$ cat src/rtl/byte_serializer_if.sv
// byte_serializer_if: word-load handshake plus byte-stream handshake of the
// byte serializer. The slave modport is the serializer's view; the master
// modport is the view of whatever feeds words in and drains bytes out.
interface byte_serializer_if #(
    parameter int NBYTES = 44
);
    logic                  load_valid;
    logic                  load_ready;
    logic [NBYTES*8-1:0]   word_in;
    logic                  byte_valid;
    logic                  byte_ready;
    logic [7:0]            byte_out;
    logic                  tx_done;

    modport master (
        output load_valid, word_in, byte_ready,
        input  load_ready, byte_valid, byte_out, tx_done
    );

    modport slave (
        input  load_valid, word_in, byte_ready,
        output load_ready, byte_valid, byte_out, tx_done
    );
endinterface

$ cat src/rtl/byte_serializer.sv
// byte_serializer: accepts one NBYTES-byte word and emits it MSB-first, one
// byte per cycle, on a valid/ready byte stream. Optional trailing XOR
// checksum byte is enabled by defining SERIALIZER_CHECKSUM_EN.
module byte_serializer #(
    parameter int NBYTES    = 44,
    parameter int COUNTBITS = 7
) (
    input  logic             clk,
    input  logic             rst,   // synchronous, active-low
    byte_serializer_if.slave bus
);
    localparam int W = NBYTES * 8;

`ifdef SERIALIZER_CHECKSUM_EN
    localparam logic [COUNTBITS-1:0] FRAME_LEN = COUNTBITS'(NBYTES + 1);
`else
    localparam logic [COUNTBITS-1:0] FRAME_LEN = COUNTBITS'(NBYTES);
`endif
    localparam logic [COUNTBITS-1:0] ONE = COUNTBITS'(1);

    logic [W-1:0]          data_q, data_d;
    logic [COUNTBITS-1:0]  remaining_q, remaining_d;
    logic                  tx_done_q, tx_done_d;
`ifdef SERIALIZER_CHECKSUM_EN
    logic [7:0]            csum_q, csum_d;
`endif

    logic                  byte_valid;
    logic                  load_ready;
    logic                  load_accept;
    logic                  byte_xfer;
    logic [7:0]            byte_sel;

    // Handshake qualifiers and the byte currently presented on the stream.
    always_comb begin
        byte_valid  = (remaining_q != '0);
        // Accept a new word when idle, or when the last byte leaves this cycle.
        load_ready  = rst & ((remaining_q == '0) |
                             ((remaining_q == ONE) & bus.byte_ready));
        load_accept = bus.load_valid & load_ready;
        byte_xfer   = byte_valid & bus.byte_ready;
        byte_sel    = data_q[W-1 -: 8];
`ifdef SERIALIZER_CHECKSUM_EN
        // The final slot of a frame carries the accumulated checksum.
        if (remaining_q == ONE) begin
            byte_sel = csum_q;
        end
`endif
    end

    assign bus.byte_valid = byte_valid;
    assign bus.byte_out   = byte_valid ? byte_sel : 8'h00;
    assign bus.load_ready = load_ready;
    assign bus.tx_done    = tx_done_q;

    // Next-state: shift on transfer; a load in the same cycle overrides it.
    always_comb begin
        data_d      = data_q;
        remaining_d = remaining_q;
        tx_done_d   = 1'b0;
`ifdef SERIALIZER_CHECKSUM_EN
        csum_d      = csum_q;
`endif
        if (byte_xfer) begin
            data_d      = {data_q[W-9:0], 8'h00};
            remaining_d = remaining_q - ONE;
            tx_done_d   = (remaining_q == ONE);
`ifdef SERIALIZER_CHECKSUM_EN
            csum_d      = csum_q ^ data_q[W-1 -: 8];
`endif
        end
        if (load_accept) begin
            data_d      = bus.word_in;
            remaining_d = FRAME_LEN;
`ifdef SERIALIZER_CHECKSUM_EN
            csum_d      = 8'h00;
`endif
        end
    end

    // State registers with synchronous active-low reset.
    always_ff @(posedge clk) begin
        if (!rst) begin
            data_q      <= '0;
            remaining_q <= '0;
            tx_done_q   <= 1'b0;
`ifdef SERIALIZER_CHECKSUM_EN
            csum_q      <= 8'h00;
`endif
        end else begin
            data_q      <= data_d;
            remaining_q <= remaining_d;
            tx_done_q   <= tx_done_d;
`ifdef SERIALIZER_CHECKSUM_EN
            csum_q      <= csum_d;
`endif
        end
    end
endmodule

$ cat src/flat_wrapper.sv
// flat-port wrapper written by rule: the top's interface ports become plain ports
module byte_serializer_flat 
#(
    parameter int NBYTES    = 44,
    parameter int COUNTBITS = 7
)
  (clk, rst, bus_load_valid, bus_word_in, bus_byte_ready, bus_load_ready, bus_byte_valid, bus_byte_out, bus_tx_done);
  byte_serializer_if #(.NBYTES(NBYTES)) bus_i ();
  input  logic clk;
  input  logic rst;
  input wire logic [$bits(bus_i.load_valid)-1:0] bus_load_valid;
  input wire logic [$bits(bus_i.word_in)-1:0] bus_word_in;
  input wire logic [$bits(bus_i.byte_ready)-1:0] bus_byte_ready;
  output wire logic [$bits(bus_i.load_ready)-1:0] bus_load_ready;
  output wire logic [$bits(bus_i.byte_valid)-1:0] bus_byte_valid;
  output wire logic [$bits(bus_i.byte_out)-1:0] bus_byte_out;
  output wire logic [$bits(bus_i.tx_done)-1:0] bus_tx_done;
  assign bus_i.load_valid = bus_load_valid;
  assign bus_i.word_in = bus_word_in;
  assign bus_i.byte_ready = bus_byte_ready;
  assign bus_load_ready = bus_i.load_ready;
  assign bus_byte_valid = bus_i.byte_valid;
  assign bus_byte_out = bus_i.byte_out;
  assign bus_tx_done = bus_i.tx_done;
  byte_serializer #(.NBYTES(NBYTES), .COUNTBITS(COUNTBITS)) u_core (.clk(clk), .rst(rst), .bus(bus_i));
endmodule
$ cat config.mk
export PLATFORM = asap7
export DESIGN_NAME = byte_serializer_flat
export DESIGN_NICKNAME = d
export VERILOG_FILES = /design/src/rtl/byte_serializer_if.sv /design/src/rtl/byte_serializer.sv /design/src/flat_wrapper.sv
export SDC_FILE = /design/constraint.sdc
export NUM_CORES = 1
export LEC_CHECK = 0
export BUFFER_PORTS_ARGS = -buffer_cell BUFx2_ASAP7_75t_R
export CORE_ASPECT_RATIO = 1.4
export CORE_MARGIN = 2
export CORE_UTILIZATION = 45
export CORNER = BC
export CTS_CLUSTER_DIAMETER = 10
export CTS_CLUSTER_SIZE = 14
export DETAILED_ROUTE_END_ITERATION = 10
export PLACE_DENSITY = 0.69
export SLEW_MARGIN = 20
export SYNTH_ARGS = -nofsm -noshare
export SYNTH_HDL_FRONTEND = slang
export SYNTH_SLANG_ARGS = --single-unit
$ cat constraint.sdc
# times in ps, capacitances in fF
create_clock -name clk -period 260 [get_ports clk]
set_clock_uncertainty 15 [all_clocks]
set_input_delay 26 -clock clk [delete_from_list [all_inputs] [get_ports clk]]
set_output_delay 26 -clock clk [all_outputs]
set_load 1 [all_outputs]
==> run_results.csv, run 1 <==
group,metric,value,unit
sta,slew_viol_final,0,
clock_tree,cts_sinks,360,
critical_path,cp-end-kind,"flip-flop",
yosys,synth_seq_cells,360,
sta,fmax,3570,MHz
yosys,synth-compound-area-share,0.187,
sta,period_needed,280,ps
die,die_x,23.3,um
sta,rsz0062_at_grt,"yes",
yosys,ys_warn_count,1,
die,core,512,um2
pwr,vdd_drop_max,11600,uV
global_routing,grt_pass1_wl,9.39,mm
placement,hpwl,4.23,mm
placement,portBuffers,366,
sta,tightestPinTransition,105,ps
yosys,syn_area,234,um2
routing,wl_per_cell,2.26,um
global_routing,grt_remaining_overflow,0,
yosys,synth_cell_types,29,
routing,vias,21600,
clock_tree,clk_latency,74,ps
global_routing,track_usage,0.0981,
yosys,yosys.area_share.simple,0.276,
yosys,yosys.area_share.xor_xnor,0.00137,
yosys,synth_comb_area_leader,"simple AND/OR/NAND/NOR gates",
sta,fin_tns_setup,-738,ps
pwr,power,0.0134,W
critical_path,crit_path_start_kind,"flip-flop",
cells_and_area,antenna_cells,0,
sta,hold_viol,336,
routing,ant_nets,0,
global_routing,grt_use_m4,0.0390,
die,fp-row-count,99,
yosys,synth.avg_cell_area,0.143,um2
sta,slew_headroom,0.670,
status,status,"complete, but fails checks",
sta,setup_viol,120,
status,violations,"hold timing, setup timing",
critical_path,cp_slowest_cell,"DFFHQNx1",
routing,post-route-drc-count,0,
run,max_cap_viol_count,0,
die,initial_core_util,0.456,
routing,drtIter0Drc,760,
clock_tree,htreeDepth,1,
cells_and_area,nets,3253,
cells_and_area,drive_gt1_frac,0.537,
yosys,synthAdderAreaFrac,0,
global_routing,busiest_layer,"M2",
clock_tree,cts_root_buf,"BUFx8",
global_routing,grt_pass1_vias,17900,
critical_path,critical_path_required,309,ps
global_routing,grt_max_degree,56,
min_path,hp-class,"input pin to flip-flop",
clock_tree,cts_buffer_depth,3,
clock_tree,cts_tree,"built",
sta,fin_crit_sh,1.08,
sta,hold_ws,-27.3,ps
critical_path,slowest_delay,40,ps
clock_tree,clkTransAtPathRegs,11,ps
die,ios,367,
clock_tree,cts-buffers-inserted,29,
critical_path,cp_max_fo,55,
global_routing,use_m3,0.189,
routing,vias_per_cell,6.98,
die,die_h,31.0,um
global_routing,grtUsagem2,0.209,
yosys,syn_nets,1993,
critical_path,crit_arrival,329,ps
routing,drt-total-wl,7.00,mm
critical_path,crit_type,"flip-flop to flip-flop",
pwr,cellLeakagePower,213,nW
yosys,synthCells,1637,
placement,gp_congestion,0.571,
sta,worst_slack,-20.2,ps
yosys,ys_seq_area_frac,0.449,
critical_path,cp_cell_sequence,"AND4x2 -> BUFx3 -> NAND3x1 -> AND2x6 -> BUFx6f -> AO32x1 -> BUFx2",
routing,first_pass_iters,4,
die,dieArea,721,um2
cells_and_area,nFillCells,2152,
cells_and_area,syn_to_final_growth,42.6,%
pwr,power.density,40100,mW/mm2
-- path summary, 6_finish.rpt --
check,slack (ps),startpoint,depth (start not counted),to
max,-20,u_core.remaining_q[4],7,u_core.data_q[64]
min reg2reg,32,u_core.data_q[155],2,u_core.data_q[163]
max reg2reg,-20,u_core.remaining_q[4],7,u_core.data_q[64]
min,-27,bus_word_in[309],4,u_core.data_q[309]
-- registers in the layout, indices dropped and copies added (netlist names) --
| signal | flops |
|---|---|
| u_core.bus.tx_done | 1 |
| u_core.data_q | 352 |
| u_core.remaining_q | 7 |
-- what timing repair did --
| item | in CTS | in global routing |
|---|---|---|
| cloned | 1 | 0 |
| setup buffers | 3 | 2 |
| endpoints found under the hold margin | 360 | 359 |
| pin swaps | 1 | 0 |
| setup endpoints to repair | 10 | 15 |
| hold buffers | 430 | 518 |
| gates resized for setup | 5 | 4 |
-- worst max-delay path, delay by kind of cell (launching register included) --
kind,cells,cell delay [ps]
AOI/OAI and AO/OA,1,27
buffers and inverters,3,73
DFF,1,40
and+or+nand+nor,3,76
-- metrics by stage --
step	setup WS, ps	std cells	area (um2)	util
2_1_floorplan	44.8	1637	234	-
3_5_place_dp	10.5	2110	255	0.497
6_report	-20.2	3094	334	0.651
5_1_grt	-24.9	3094	334	0.651
3_3_place_gp	13.6	2110	255	0.497
4_1_cts	-0.554	2574	295	0.577
-- cell families (layout without fill, tap and decap cells) --
group                  count (synthesis)  after routing
AND/OR/NAND/NOR                      736            737
XOR/XNOR                               2              2
buffers and inverters                174           1432
AO/OA/AOI/OAI                        365            365
flip-flops                           360            360
-- Yosys cell counts --
cell	instances	share of area
OAI21x1	2	0.0010
BUFx4f	1	0.00050
OA211x2	2	0.0010
OR5x1	1	0.00050
AND3x2	1	0.00044
XNOR2x2	1	0.00069
XOR2x2	1	0.00069
AND2x4	1	0.00062
AO22x1	1	0.00056
BUFx3	10	0.0037
INVx1	15	0.0028
AOI21x1	2	0.0010
AND2x2	16	0.0060
NOR2x1	10	0.0037
OR4x1	1	0.00044
AO32x2	100	0.056
BUFx2	94	0.029
AND3x1	10	0.0037
NAND2x1	692	0.26
OA21x2	10	0.0044
BUFx4	1	0.00044
AND5x1	1	0.00050
BUFx12f	33	0.037
NAND3x1	1	0.00069
AO21x1	4	0.0015
AO32x1	244	0.12
DFFHQNx1	360	0.45
AND4x1	2	0.00087
BUFx6f	20	0.012
-- metal layers --
layer / wire, um / vias to the layer above
M4: 798 / 279
M7: 0 / -
M6: 0 / 0
M3: 3440 / 1739
M1: - / 8335
M2: 2340 / 11200
M5: 414 / 0
-- cell type report --
type	count	area (um2)	share of cell area
repair buffers	1387	104	0.312
inverters	15	0.656	0.00197
clock buffers	29	8.86	0.0266
clock inverters	1	0.0729	0.000219
flip-flops and latches	360	105	0.315
multi-input cells	1104	109	0.327
well taps	198	5.77	0.0173
-- cell usage in the layout (no fill, tap or decap), types with 3 or more instances in the layout --
| cell type | n |
|---|---|
| BUFx16f | 26 |
| BUFx2 | 1312 |
| AND2x2 | 15 |
| AO32x1 | 244 |
| OA21x2 | 10 |
| BUFx3 | 42 |
| AND3x1 | 10 |
| NAND2x1 | 691 |
| AO21x1 | 3 |
| BUFx6f | 32 |
| AO32x2 | 100 |
| DFFHQNx1 | 360 |
| BUFx8 | 3 |
| INVx1 | 15 |
| NOR2x1 | 10 |
-- report_power, final --
part	leakage (nW)	internal, W	switching (W)
Combinational	146	0.00319	0.00322
Clock	8.99	0.000974	0.000775
Sequential	58.3	0.00422	0.000987
Note: power is estimated with default switching activity, not from simulation.
==> inputs of run 2 (changes only) <==
- CTS_BUF_LIST: default -> BUFx8_ASAP7_75t_R
==> run 2 against run 1 <==
- the run still ends with hold timing, setup timing unresolved
- final area is 1.1% lower
- total power fell by 2.7%
- wire length is 1.8% lower
- combinational power increased by 3.6%
- critical endpoint is now u_core.data_q[179]
==> run_results.csv, run 2 (synthesis gave the netlist of run 1 again) <==
group,metric,value,unit
status,status,"complete, but fails checks",
status,violations,"hold timing, setup timing",
cells_and_area,final_common_cell,"BUFx2",
cells_and_area,nets,3254,
routing,vias,21300,
clock_tree,clk_latency,66,ps
placement,pre_cts_ws,10.5,ps
critical_path,path_buf_inv,3,
sta,slew_viol_final,0,
cells_and_area,largest_reg_flops,352,
critical_path,reg2reg_depth,7,
sta,hold_ws,-26.0,ps
routing,first_pass_iters,4,
critical_path,cp_cell_sequence,"AND4x2 -> BUFx3 -> NAND3x1 -> AND2x6 -> BUFx6f -> AO32x2 -> BUFx2",
cells_and_area,final_cells,3095,
critical_path,r2r_setup_slack,-22,ps
critical_path,crit_family,"simple AND/OR/NAND/NOR gates",
pwr,vdd_drop_max,11400,uV
sta,rsz0062_at_grt,"yes",
die,fp-row-count,99,
critical_path,crit_arrival,329,ps
clock_tree,cts_buffer_depth,3,
routing,post-route-drc-count,0,
die,initial_core_util,0.456,
global_routing,grt_pass1_wl,9.49,mm
die,die_x,23.3,um
pwr,power,0.0130,W
clock_tree,cts_sinks,360,
global_routing,track_usage,0.0992,
critical_path,cp_slowest_cell,"DFFHQNx1",
clock_tree,cts_tree,"built",
placement,gp_congestion,0.571,
global_routing,grt_remaining_overflow,0,
die,ios,367,
sta,tightestPinTransition,127,ps
clock_tree,clkTransAtPathRegs,15,ps
global_routing,grt_pass1_vias,17800,
critical_path,cp.depth,7,
routing,ant_nets,0,
sta,setup_viol,160,
pwr,cellLeakagePower,209,nW
cells_and_area,top_register,"u_core.data_q",
die,die_h,31.0,um
pwr,power.density,39400,mW/mm2
critical_path,crit_type,"flip-flop to flip-flop",
global_routing,grt_max_degree,56,
sta,period_needed,282,ps
die,dieArea,721,um2
sta,hold_viol,353,
sta,fin_crit_sh,1.09,
sta,worst_slack,-22.4,ps
critical_path,cp-end-kind,"flip-flop",
die,core,512,um2
cells_and_area,syn_to_final_growth,41.1,%
cells_and_area,antenna_cells,0,
run,max_cap_viol_count,0,
critical_path,crit_start,"u_core.remaining_q[4]",
clock_tree,cts-buffers-inserted,29,
placement,hpwl,4.23,mm
min_path,hp-class,"input pin to flip-flop",
critical_path,cp_max_fo,56,
placement,portBuffers,366,
critical_path,critical_path_required,307,ps
cells_and_area,drive_gt1_frac,0.537,
clock_tree,htreeDepth,1,
critical_path,reg2reg_from,"u_core.remaining_q[4]",
critical_path,crit_path_start_kind,"flip-flop",
critical_path,worstSetupEndpoint,"u_core.data_q[179]",
sta,slew_headroom,0.603,
cells_and_area,nFillCells,2221,
routing,drt-total-wl,6.87,mm
cells_and_area,final_cell_mix,"BUFx2 (1314), NAND2x1 (691), DFFHQNx1 (360)",
sta,fmax,3540,MHz
routing,wl_per_cell,2.22,um
routing,vias_per_cell,6.89,
clock_tree,cts_root_buf,"BUFx8",
routing,drtIter0Drc,688,
critical_path,r2r-end,"u_core.data_q[179]",
placement,dpl.cell_count,2110,
critical_path,slowest_delay,41,ps
## run 2: cell type report
cell class | count | area, um2 | area share
timing repair buffer | 1388 | 104 | 0.316
clock buffer | 29 | 5.07 | 0.0154
clock inverter | 1 | 0.0729 | 0.000221
inverter | 15 | 0.656 | 0.00199
sequential | 360 | 105 | 0.318
multi-input combinational | 1104 | 109 | 0.330
tap | 198 | 5.77 | 0.0175
## run 2: per-stage QoR
stage | hold WS [ps] | instance area [um2] | TNS, ps | util
floorplan | 13.6 | 234 | 0 | -
global placement | 25.4 | 255 | 0 | 0.497
detailed placement | 25.5 | 255 | 0 | 0.497
CTS | -46.7 | 292 | 0 | 0.569
global route | -31.2 | 330 | -2940 | 0.644
finish | -26.0 | 330 | -1648 | 0.644
## run 2: worst reg2reg max path, delay by kind of cell (launching register included)
| kind | cells | stage delay, ps |
|---|---|---|
| and+or+nand+nor | 3 | 76 |
| buffers and inverters | 3 | 106 |
| AOI/OAI and AO/OA | 1 | 41 |
| DFF | 1 | 41 |
## run 2: layer usage
metal  track usage  routed length (um)  vias to the layer above
M3           0.189                3420                     1606
M2           0.213                2320                    11100
M6               0                   0                        0
M5          0.0461                 371                        0
M7               0                   0                        -
M4          0.0401                 762                      263
M1               -                   -                     8337
## run 2: power breakdown
| group | switching (W) | leakage (nW) | internal (W) | total, W |
|---|---|---|---|---|
| clock network | 0.000670 | 4.46 | 0.000507 | 0.00118 |
| logic | 0.00327 | 146 | 0.00337 | 0.00664 |
| registers | 0.000985 | 58.3 | 0.00421 | 0.00519 |
| total | 0.00492 | 209 | 0.00809 | 0.0130 |
## run 2: repair_timing
item | in CTS | in global routing
setup endpoints to repair | 10 | 170
resized for setup | 2 | 11
setup buffers | 3 | 1
endpoints found under the hold margin | 359 | 359
pin swaps | 1 | 0
gates cloned | 1 | 1
hold buffers | 432 | 517
## run 2: worst min path at each step
stage,startpoint,to,slack (ps),cells past startpoint
global placement,bus_word_in[24],u_core.data_q[24],25,2
finish,bus_word_in[3],u_core.data_q[3],-26,3
floorplan,bus_word_in[268],u_core.data_q[268],14,1
CTS,bus_word_in[14],u_core.data_q[14],-47,2
detailed placement,bus_word_in[123],u_core.data_q[123],26,2
global route,bus_word_in[3],u_core.data_q[3],-31,3
==> inputs of run 3 (changes only) <==
- clock period: 260 -> 268 ps (I/O delays scaled with it)
==> run 3 against run 2 <==
- the flow finishes with violations (hold timing)
- clock-buffer cell count unchanged
- die area unchanged
- worst hold slack got worse by 13 ps
- core utilization decreased by 0.19 points
- largest cell class unchanged
==> run_results.csv, run 3 (synthesis gave the netlist of run 1 again) <==
group,metric,value,unit
status,status,"complete, but fails checks",
status,violations,"hold timing",
routing,post-route-drc-count,0,
sta,period_needed,265,ps
clock_tree,cts-buffers-inserted,29,
global_routing,grt_remaining_overflow,0,
die,ios,367,
cells_and_area,final_util,0.642,
sta,hold_ws,-38.6,ps
sta,fmax,3780,MHz
placement,pre_cts_ws,22.0,ps
routing,drt-total-wl,6.94,mm
run,max_cap_viol_count,0,
clock_tree,cts_root_buf,"BUFx8",
cells_and_area,final_cell_mix,"BUFx2 (1316), NAND2x1 (692), DFFHQNx1 (360)",
sta,slew_headroom,0.735,
global_routing,grt_pass1_vias,18100,
global_routing,grt_pass1_wl,9.47,mm
cells_and_area,syn_to_final_growth,40.7,%
routing,vias_per_cell,6.95,
cells_and_area,largest_reg_flops,352,
cells_and_area,nFillCells,2204,
sta,worst_slack,3.41,ps
die,fp-row-count,99,
global_routing,busiest_layer,"M2",
routing,drtIter0Drc,625,
die,die_h,31.0,um
global_routing,track_usage,0.0993,
cells_and_area,top_register,"u_core.data_q",
clock_tree,cts_sinks,360,
die,dieArea,721,um2
sta,slew_viol_final,0,
die,die_x,23.3,um
global_routing,grt_max_degree,49,
critical_path,cp_max_fo,46,
pwr,power.density,38700,mW/mm2
routing,ant_nets,0,
clock_tree,cts_buffer_depth,3,
placement,gp_congestion,0.565,
cells_and_area,final_common_cell,"BUFx2",
routing,first_pass_iters,4,
placement,portBuffers,366,
clock_tree,cts_tree,"built",
critical_path,crit_path_start_kind,"flip-flop",
critical_path,cp-end-kind,"flip-flop",
global_routing,grt_use_m4,0.0390,
cells_and_area,antenna_cells,0,
sta,fin_tns_setup,0,ps
sta,tightestPinTransition,84.7,ps
clock_tree,clkTransAtPathRegs,15,ps
sta,hold_viol,358,
pwr,cellLeakagePower,208,nW
routing,vias,21500,
critical_path,crit_type,"flip-flop to flip-flop",
sta,fin_crit_sh,0.987,
global_routing,grtUsagem2,0.216,
cells_and_area,final_cells,3094,
die,initial_core_util,0.456,
die,core,512,um2
global_routing,use_m3,0.191,
critical_path,critical_path_required,311,ps
sta,setup_viol,0,
placement,hpwl,4.23,mm
min_path,hp-class,"input pin to flip-flop",
routing,wl_per_cell,2.24,um
critical_path,crit_arrival,307,ps
cells_and_area,drive_gt1_frac,0.536,
clock_tree,clk_latency,66,ps
clock_tree,htreeDepth,1,
cells_and_area,nets,3253,
placement,dpl.cell_count,2113,
pwr,vdd_drop_max,11300,uV
[run 3: cell count changes in the layout (fill, tap and decap cells not counted), sizes merged]
cell / change
AND2: -1
[run 3: through the flow]
step / power [W] / cell area, um2
6_report: 0.0127 / 329
5_1_grt: 0.0131 / 329
4_1_cts: 0.0119 / 291
3_5_place_dp: 0.0103 / 255
3_3_place_gp: 0.0102 / 255
2_1_floorplan: 0.0100 / 234
[run 3: path summary, 6_finish.rpt]
kind / slack [ps] / end / depth (start not counted) / start
worst min register to register: 38 / u_core.data_q[180] / 2 / u_core.data_q[172]
worst min-delay path: -39 / u_core.data_q[172] / 2 / bus_word_in[172]
worst max-delay path: 3 / u_core.data_q[134] / 5 / u_core.remaining_q[4]
worst max register to register: 3 / u_core.data_q[134] / 5 / u_core.remaining_q[4]
[run 3: where the power goes]
| group | total [W] | leakage, nW | internal [W] | switching, W |
|---|---|---|---|---|
| Sequential | 0.00503 | 58.3 | 0.00409 | 0.000945 |
| Clock | 0.00114 | 4.46 | 0.000491 | 0.000647 |
| Combinational | 0.00658 | 145 | 0.00336 | 0.00322 |
[run 3: cell type report]
| cell class | count | area [um2] | share of cell area |
|---|---|---|---|
| clock buffer | 29 | 5.07 | 0.0154 |
| clock inverter | 1 | 0.0729 | 0.000222 |
| inverter | 15 | 0.656 | 0.00199 |
| multi-input combinational | 1103 | 109 | 0.331 |
| sequential | 360 | 105 | 0.319 |
| tap | 198 | 5.77 | 0.0175 |
| timing repair buffer | 1388 | 104 | 0.315 |
[run 3: routing by layer]
metal,share of wire,wire [um]
M2,0.33,2280
M3,0.49,3430
M4,0.12,856
M5,0.054,376
M6,0,0
M7,0,0
[run 3: what timing repair did]
item                                   4_1_cts  5_1_grt
setup endpoints to repair                   10        0
setup buffers                                2        0
endpoints found under the hold margin      359      358
gates resized for setup                      2        0
hold buffers                               432      518
[run 3: critical path: stages (launching register included)]
cell and delay (ps):
DFFHQNx1 41, AND4x2 42, AND4x2 63, BUFx6f 32, AO32x1 29, BUFx2 14
